**config.mk**
```make
export PLATFORM = ihp-sg13g2
export DESIGN_NAME = post_switch
export DESIGN_NICKNAME = d
export VERILOG_FILES = /design/src/rtl/post_switch.sv
export SDC_FILE = /design/constraint.sdc
export NUM_CORES = 1
export LEC_CHECK = 0
export ABC_CLOCK_PERIOD_IN_PS = 2300
export BUFFER_PORTS_ARGS = -buffer_cell sg13g2_buf_4
export CORE_MARGIN = 24
export CORE_UTILIZATION = 60
export CTS_BUF_LIST = sg13g2_buf_8
export DETAILED_ROUTE_END_ITERATION = 16
export PLACE_DENSITY = 0.83
export SETUP_SLACK_MARGIN = 0.4
export SLEW_MARGIN = 15
export SYNTH_ARGS = -nofsm -noshare
export SYNTH_HDL_FRONTEND = slang
export SYNTH_SLANG_ARGS = --single-unit
```
**constraint.sdc**
```tcl
create_clock -name clk -period 2.3 [get_ports clk]
set_input_delay 0.46 -clock clk [delete_from_list [all_inputs] [get_ports clk]]
set_output_delay 0.46 -clock clk [all_outputs]
set_load 0.02 [all_outputs]
```
**src/rtl/post_switch.sv**
```systemverilog
// post_switch: GMII rx filter, all frames (select=0) or ARP only (select=1), DELAY+1 latency; in clk rst select up_data up_dv up_er, out down_data down_dv down_er
module post_switch #(
  parameter int DELAY = 22,
  parameter logic [15:0] ARP_TYPE = 16'h0806
) (
  input  logic       clk,
  input  logic       rst,
  input  logic       select,
  input  logic [7:0] up_data,
  input  logic       up_dv,
  input  logic       up_er,
  output logic [7:0] down_data,
  output logic       down_dv,
  output logic       down_er
);
  logic [9:0] dl [DELAY];
  logic [9:0] tail;
  logic prev_dv, mode, prev_od, cur_keep, push, push_keep, pop, keep, osof;
  logic [4:0] idx, cur_idx;
  logic [7:0] type_hi;
  logic [1:0] q, q_n, cnt, cnt_pop, cnt_n;
  assign tail = dl[DELAY-1];
  assign cur_idx = (up_dv && !prev_dv) ? 5'd0 : idx;
  assign push = (up_dv && cur_idx == 5'd21) || (prev_dv && !up_dv && idx < 5'd22);
  assign push_keep = !mode || (up_dv && {type_hi, up_data} == ARP_TYPE);
  assign osof = tail[1] && !prev_od;
  assign pop = osof && cnt != 2'd0;
  assign keep = osof ? pop && q[0] : cur_keep;
  always_comb begin
    q_n = pop ? {1'b0, q[1]} : q;
    cnt_pop = cnt - {1'b0, pop};
    cnt_n = cnt_pop;
    if (push && cnt_pop != 2'd2) begin
      q_n[cnt_pop[0]] = push_keep;
      cnt_n = cnt_pop + 2'd1;
    end
  end
  always_ff @(posedge clk) begin
    if (rst) begin
      for (int i = 0; i < DELAY; i++) dl[i] <= '0;
      prev_dv <= 1'b0;
      mode <= 1'b0;
      idx <= '0;
      type_hi <= '0;
      q <= '0;
      cnt <= '0;
      prev_od <= 1'b0;
      cur_keep <= 1'b0;
      {down_data, down_dv, down_er} <= '0;
    end else begin
      dl[0] <= {up_data, up_dv, up_er};
      for (int i = 1; i < DELAY; i++) dl[i] <= dl[i-1];
      prev_dv <= up_dv;
      if (up_dv && !prev_dv) mode <= select;
      if (up_dv) idx <= cur_idx == 5'd31 ? cur_idx : cur_idx + 5'd1;
      if (up_dv && cur_idx == 5'd20) type_hi <= up_data;
      q <= q_n;
      cnt <= cnt_n;
      prev_od <= tail[1];
      cur_keep <= keep;
      {down_data, down_dv, down_er} <= keep ? tail : '0;
    end
  end
endmodule

```
Yosys cells after proc, flatten, opt, wreduce, memory -nomap -nowiden
Memories as Yosys holds them, arrays and structs flattened.
Index checks and enable logic that the tools add are counted.
Widths: inputs -> output; s select.
- register bits: 31
- bits in writable memories: 220
- input bits: 13
- output and inout port bits: 10
- logic and storage cells: 99
- memories kept: 1
- $add $sub $neg: 3
- magnitude comparators: 3
- equality and inequality tests: 5
- muxes and demuxes: 34
- bitwise logic cells: 23
- reductions and logical operators: 19
- memories (memory ; words ; width ; rd ports ; clocked after Yosys merged registers in ; write ports ; RTL line ; RTL):
    dl ; 22 ; 10 ; 22 ; 0 ; 22 ; 16 ; logic [9:0] dl [DELAY];
- operator list (operator ; number):
    $mux 10 ; 22
    $or 1x1->1 ; 22
    $eq 16x12->1 const B ; 1
    $eq 5x5->1 const B ; 3
    $logic_and 1x1->1 ; 11
    $mux 5 ; 2
    $mux 2 ; 3
    $add 5x1->5 const B ; 1
    $lt 5x5->1 const B ; 1
    $mux 1 ; 5
    $logic_not 1->1 ; 4
    $add 2x1->2 const B ; 1
    $bwmux 2 ; 1
    $logic_or 1x1->1 ; 2
    $lt 1x2->1 const B ; 1
    $ne 2x2->1 const B ; 1
    $reduce_bool 2->1 ; 1
    $reduce_or 2->1 ; 1
    $sub 2x1->2 ; 1
    $demux 1 s1 ; 1
    $ge 1x1->1 const B ; 1
    $not 1->1 ; 1

Longest topological paths before layout
Gate-level depths: netlist (run 1).
- depth after elaboration: 10
- gate-level depth with buffers: 6
- depth with buffers taken out: 5

Worst setup path before layout (run 1)
OpenSTA, ideal clock, no wires.
- path type: input port to flip-flop
- start point: in up_dv
- end point: reg type_hi[5]
- library setup time: 0.126 ns
- arrival time: 1.030 ns
- data required time: 2.174 ns
- setup slack: 1.144 ns
- stages on the path: 6
- buffers on the path: 2
- cells stage by stage: buf_8 nand4_1 nor3_2 buf_8 nand2b_1 a21oi_1
- word-level cells in the longest chain between the ends: 4
- RTL lines (item ; RTL line ; RTL):
    start, declared ; 10 ; input logic up_dv,
    $logic_and 1x1->1 ; 23 ; assign cur_idx = (up_dv && !prev_dv) ? 5'd0 : idx;
    $mux 5 ; 23 ;
    $eq 5x5->1 ; 56 ; if (up_dv && cur_idx == 5'd20) type_hi <= up_data;
    $logic_and 1x1->1 * ; 56 ;
    end signal, assigned ; 56 ;
    end, declared ; 20 ; logic [7:0] type_hi;
Mark *: on every way between the ends. The rest lies on a longest branch, timed or not.
A chain may end at the register's enable or synchronous reset.

Worst setup path after layout (run 1)
- start point: in up_dv
- end point: reg type_hi[3]
The elaborated chain is that of the path after synthesis.

==> metrics, run 1 <==
status=complete, no violations; hold path cells=1; footprint of the multi-input gates=3030 um2; number of CTS-inserted buffers=41; Global Route Usage Sum=0.0556; Seq cells post-synth=250; post-synthesis instance total=614; vias per inst=4.72; cell mode on critical path=buf_1; fin crit share=0.580; clock skew=0.00742 ns; top-area cell type share of the netlist area=0.786; nets=955; die area=43700 um2; DP HPWL=12700 um; Starting Density=0.625; Post-synth top flop=dfrbpq_1; remaining global-route overflow=0; crit path kind=in -> reg; Area Overhead vs Synth=20.4%; area leader, netlist=dfrbpq_1; input/output buffers=22; P_sw=1100 uW; vias post-DR=4442; fmax=749 MHz; Comb pwr share=0.018; post_cts resized=0; sequential area share after synthesis=0.786; final max-slew violation count=0; share of layout cells above drive strength 1=0.0776; Fin Setup TNS=0 ns; wire per inst=19.0 um; GPL Wtd Cong=0.507; sw frac=0.131; crit-path cells=buf_4, buf_1, nand4_1, nor3_2, buf_1, buf_1, nand2_1, a21oi_1; Ports=23; ANT cells=0; Startpoint Class=input pin; Worst Setup End Kind=flop; pwr/cell area=447 nW/um2; Register Area=12200 um2; root buffer cell=buf_8; number of setup buffers added after CTS=0; Min Hold Slack=0.255 ns; Worst IR Drop VDD=3810 uV; chip width=209 um; Internal=7280 uW; Slew HR=0.929; Initial DRC Count=142; hold_buf cts=0; flop2flop setup slack=1.12 ns; fill count=959; post-route minimum period=1.33 ns; largest net degree at the start of global routing=9; final setup vio count=0; fin cells=941; clock buffer depth=3; Leak=0.498 uW; clk sinks=250; Reg-to-Reg Start=idx[0]; Mapped Area=15600 um2; unrepaired setup endpoints after global routing=false; first-pass iteration count of the detailed router=4; max-fanout violation count=0; Synthesis Warnings=2; Clock Latency Late Sink=0.27 ns; first-pass GRT wire length=29800 um; final wirelength=17800 um; tap cells=0; Worst R2R Path Depth=7; Hold WC Path Type=reg -> reg; Avg Inst Size Synth=25.4 um2; # DRC=0; Rows=41; RR Endpoint=type_hi[3]; Max-Cap Viols=0; Sequential Power Share=0.707; chip height=209 um; worst hold path startpoint=dl[0][83]; core box area=24900 um2; placed cells=899; most common cell in the netlist=dfrbpq_1; Worst path max stage delay=0.17 ns; Synth cell types=31; final hold violations=0; worst hold path endpoint=dl[0][93]; Req. time, crit path=2.43 ns; crit path DAT=1.47 ns; Slowest-stage cell, CP=buf_1; H-tree Lvls=3; largest cells by area after synthesis=dfrbpq_1 (79%), nor2b_1 (13%), buf_1 (1.3%), a21oi_1 (0.93%), nand2b_1 (0.76%); number of global-route vias before repair=4785; Max FO, Critical Path=8; Detail Route Antenna Nets=0; clock share of power=0.275; initial antenna violation count=0; CTS tree=built; Slew @ Worst Pin=0.179 ns; CTS clk-pin slew, worst paths=0.03 ns; synth cell count leaders=dfrbpq_1 (250), nor2b_1 (223), buf_1 (27)
==> through the flow <==
stage	power (uW)	instance area, um2	util	setup WS (ns)
2_1_floorplan	6090	17400	-	1.14
3_3_place_gp	6120	17800	0.713	0.799
3_5_place_dp	6120	17800	0.713	0.735
4_1_cts	8420	18800	0.753	1.01
5_1_grt	8580	18800	0.753	0.904
6_report	8380	18800	0.753	0.965
==> layout make-up <==
type	count	area share
clock buffers	41	0.0516
inverters	8	0.00252
multi-input cells	326	0.161
tie cells	250	0.0967
repair buffers	65	0.0337
clock inverters	1	0.000967
flip-flops and latches	250	0.653
==> metal layers <==
metal,wire [um],global-route usage,vias up
Metal1,-,-,2549
Metal4,186,0,0
Metal5,0,0,-
Metal3,6160,0.0708,42
Metal2,11500,0.162,1851
==> flip-flops by register name, indices dropped and copies added (netlist names) <==
signal	count
down_dv	1
cnt	2
prev_od	1
type_hi	8
idx	5
down_er	1
mode	1
down_data	8
q	2
dl	220
cur_keep	1
==> critical path: cells and delay by family <==
family	cells	cell delay [ns]
AO/OA/AOI/OAI	1	0.08
AND/OR/NAND/NOR	3	0.35
buffers and inverters	4	0.57
==> cell families after synthesis <==
| group | Yosys count | share of synthesized area |
|---|---|---|
| AOI/OAI and AO/OA | 33 | 0.0221 |
| muxes | 2 | 0.00256 |
| other | 1 | 0.000466 |
| DFF | 250 | 0.786 |
| buffers and inverters | 37 | 0.0186 |
| and+or+nand+nor | 291 | 0.170 |
==> power groups by stage <==
stage	sequential, uW	combinational, uW	clock [uW]
final	5930	151	2300
after detailed placement	5980	140	0
after CTS	5930	141	2350
after global routing	5920	174	2480
after floorplan	5980	106	0
after global placement	5980	135	0
==> layout by cell type, fill, tap and decap left out, types with 2 or more instances in the layout <==
master | Yosys | final
nand3_1 | 6 | 6
a21o_1 | 2 | 2
buf_8 | 2 | 41
buf_4 | 0 | 22
a221oi_1 | 5 | 5
nand2_1 | 15 | 15
inv_2 | 2 | 2
and2_1 | 11 | 11
nand2b_1 | 13 | 13
mux2_2 | 2 | 2
or2_1 | 2 | 2
nor3_1 | 4 | 4
nor2b_1 | 223 | 223
inv_1 | 6 | 6
tiehi | 1 | 250
o21ai_1 | 6 | 6
dfrbpq_1 | 250 | 250
nor2_1 | 5 | 5
a22oi_1 | 3 | 3
nor4_1 | 3 | 3
buf_1 | 27 | 43
a21oi_1 | 16 | 16
==> worst max path at each step <==
| stage | startpoint | end | slack [ns] | cells after the start |
|---|---|---|---|---|
| after global routing | up_dv | type_hi[3] | 0.90 | 8 |
| final | up_dv | type_hi[3] | 0.97 | 8 |
| after global placement | up_dv | type_hi[4] | 0.80 | 8 |
| after CTS | up_dv | type_hi[3] | 1.01 | 8 |
| after floorplan | up_dv | type_hi[5] | 1.14 | 6 |
| after detailed placement | up_dv | type_hi[3] | 0.73 | 8 |
No activity file was read; power rests on OpenSTA's default activity.
==> run 2: changes to the inputs <==
- ABC_AREA: unset -> 1
- ABC_CLOCK_PERIOD_IN_PS: 2300 -> 1100
- CORE_UTILIZATION: 60 -> 54
- PLACE_DENSITY: 0.83 -> 0.79
- clock period: 2.3 -> 1.1 ns (I/O delays scaled with it)
==> metrics, run 2 <==
core box area=28300 um2 (+13%); Starting Density=0.552 (-0.0729); Worst Setup End Kind=flop; Internal=15300 uW (+110%); Post-synth top flop=dfrbpq_1; Register Area=12300 um2 (+0.15%); final setup margin=0.105 ns (-0.860 ns); sequential area share after synthesis=0.785 (-0.00137); clk sinks=250 (unchanged); pwr/cell area=904 nW/um2 (+100%); Fin Setup TNS=0 ns (unchanged); fin crit share=0.904; number of CTS-inserted buffers=41 (unchanged); hold_buf cts=0 (unchanged); fmax=1010 MHz; chip height=218 um (+4.2%); unrepaired setup endpoints after global routing=true; max reg flops=220 (unchanged); ANT cells=0 (unchanged); DP HPWL=12000 um (-5.5%); Synthesis Warnings=2 (unchanged); vias post-DR=4404 (-0.86%); Worst IR Drop VDD=14900 uV (+290%); Avg Inst Size Synth=24.7 um2 (-2.7%); delay-heaviest family, CP=simple AND/OR/NAND/NOR gates; initial antenna violation count=0 (unchanged); share of layout cells above drive strength 1=0.141 (+0.0638); Min Hold Slack=0.118 ns (-0.137 ns); final hold violations=0 (unchanged); Ports=23 (unchanged); most frequent cells in the layout=tiehi (250), dfrbpq_1 (240), nor2b_1 (222), buf_8 (57), buf_1 (55); final setup vio count=0 (unchanged); P_sw=2310 uW (+110%); Largest Register=dl; Hold WC Path Type=in -> reg; clock share of power=0.273 (-0.002); crit path kind=reg -> reg; footprint of the multi-input gates=3040 um2 (+0.54%); number of global-route vias before repair=4780 (-0.10%); Synth cell types=24 (-23%); first-pass iteration count of the detailed router=4 (unchanged); final wirelength=17400 um (-2.5%); post-route minimum period=0.995 ns; sw frac=0.131 (+0.000530); root buffer cell=buf_8; Mapped Area=15600 um2 (+0.17%); most common cell after layout, fill and taps aside=tiehi; Global Route Usage Sum=0.0505 (-0.00508); Clock Latency Late Sink=0.27 ns (about the same); Max-Cap Viols=0 (unchanged); largest cells by area after synthesis=dfrbpq_1 (79%), nor2b_1 (13%), a21oi_1 (1.1%), buf_1 (1.1%), nor2_1 (0.93%); final max-slew violation count=0 (unchanged); # DRC=0 (unchanged); largest net degree at the start of global routing=9 (unchanged); post-synthesis instance total=632 (+2.9%); chip width=218 um (+4.2%); wire per inst=17.5 um (-8.0%); CTS clk-pin slew, worst paths=0.03 ns (about the same); Startpoint Class=flop; top-area cell type share of the netlist area=0.785 (-0.00137); post-placement setup slack=0.0137 ns (-0.721 ns); H-tree Lvls=3 (unchanged); tap cells=0 (unchanged); Slew HR=0.937 (+0.00804); synth cell count leaders=dfrbpq_1 (250), nor2b_1 (226), buf_1 (23); area leader, netlist=dfrbpq_1; crit path DAT=1.15 ns (-0.32 ns); Worst path max stage delay=0.20 ns (+0.03 ns); final cell utilization of the core=0.687 (-0.0651); Seq cells post-synth=250 (unchanged); Max FO, Critical Path=4 (-4); clock skew=0.00581 ns (-0.00161 ns); die area=47500 um2 (+8.7%); fill count=1181 (+23%); Slowest-stage cell, CP=dfrbpq_2; Leak=0.680 uW (+36%); Comb pwr share=0.021 (+0.003); crit-path cells=inv_4, nand3_1, nor2_2, buf_1, nand2_2, buf_2, o21ai_1, a21oi_1; CP bufs+invs=3 (-1); GPL Wtd Cong=0.497 (-2.1%); CTS tree=built; most common cell in the netlist=dfrbpq_1; status=complete, no violations; Detail Route Antenna Nets=0 (unchanged); nets=1011 (+5.9%); first-pass GRT wire length=29000 um (-2.7%); vias per inst=4.42 (-6.4%); Area Overhead vs Synth=24.5%; Rows=44 (+7.3%); max-fanout violation count=0 (unchanged); Slew @ Worst Pin=0.159 ns (-0.0201 ns); remaining global-route overflow=0 (unchanged); Req. time, crit path=1.25 ns (-1.18 ns); input/output buffers=22 (unchanged); Initial DRC Count=137 (-3.5%); Sequential Power Share=0.705 (-0.002); clock buffer depth=3 (unchanged)
run 2: final cells by class:
type,count,area share
flip-flops and latches,250,0.631
multi-input cells,328,0.157
tie cells,250,0.0934
repair buffers,101,0.0579
clock buffers,41,0.0498
inverters,26,0.00999
clock inverters,1,0.000934
run 2: cells by family after synthesis:
logic type | Yosys count | share of synthesized area
simple gates | 289 | 0.166
flops | 250 | 0.785
buf+inv | 53 | 0.0244
compound gates | 39 | 0.0238
other cells | 1 | 0.000465
run 2: worst paths after layout:
| check | endpoint | startpoint | cells after the start | slack (ns) |
|---|---|---|---|---|
| worst max-delay path | type_hi[0] | idx[3] | 8 | 0.11 |
| worst min-delay path | dl[0][4] | up_data[2] | 2 | 0.12 |
| worst max register to register | type_hi[0] | idx[3] | 8 | 0.11 |
| worst min register to register | dl[0][106] | dl[0][96] | 1 | 0.25 |
run 2: layer usage:
metal	up-vias	GRT usage	wire length (um)
Metal5	-	0	0
Metal4	0	0	117
Metal3	20	0.0698	6340
Metal2	1739	0.140	10900
Metal1	2645	-	-
run 2: metrics by stage:
stage | power (uW) | instances | cell area, um2
6_report | 17600 | 997 | 19400
5_1_grt | 18000 | 997 | 19400
4_1_cts | 17700 | 983 | 19300
3_5_place_dp | 12800 | 924 | 18000
3_3_place_gp | 12800 | 923 | 18000
2_1_floorplan | 12800 | 881 | 17500
run 2: worst reg2reg max path, stage by stage (launching register included):
cell and delay, ns:
dfrbpq_2 0.20, inv_4 0.03, nand3_1 0.09, nor2_2 0.10, buf_1 0.10, nand2_2 0.10
buf_2 0.12, o21ai_1 0.09, a21oi_1 0.04
run 2: timing repair:
action / 4_1_cts / 5_1_grt
setup buffers: 17 / 14
setup endpoints to repair: 39 / 39
resized for setup: 28 / 20
pin swaps: 8 / 10
run 2: power by group through the flow:
stage | Combinational, uW | Clock (uW) | Sequential (uW)
detailed placement | 335 | 0 | 12500
floorplan | 245 | 0 | 12500
CTS | 347 | 4940 | 12400
global route | 426 | 5240 | 12400
finish | 372 | 4800 | 12400
global placement | 328 | 0 | 12500
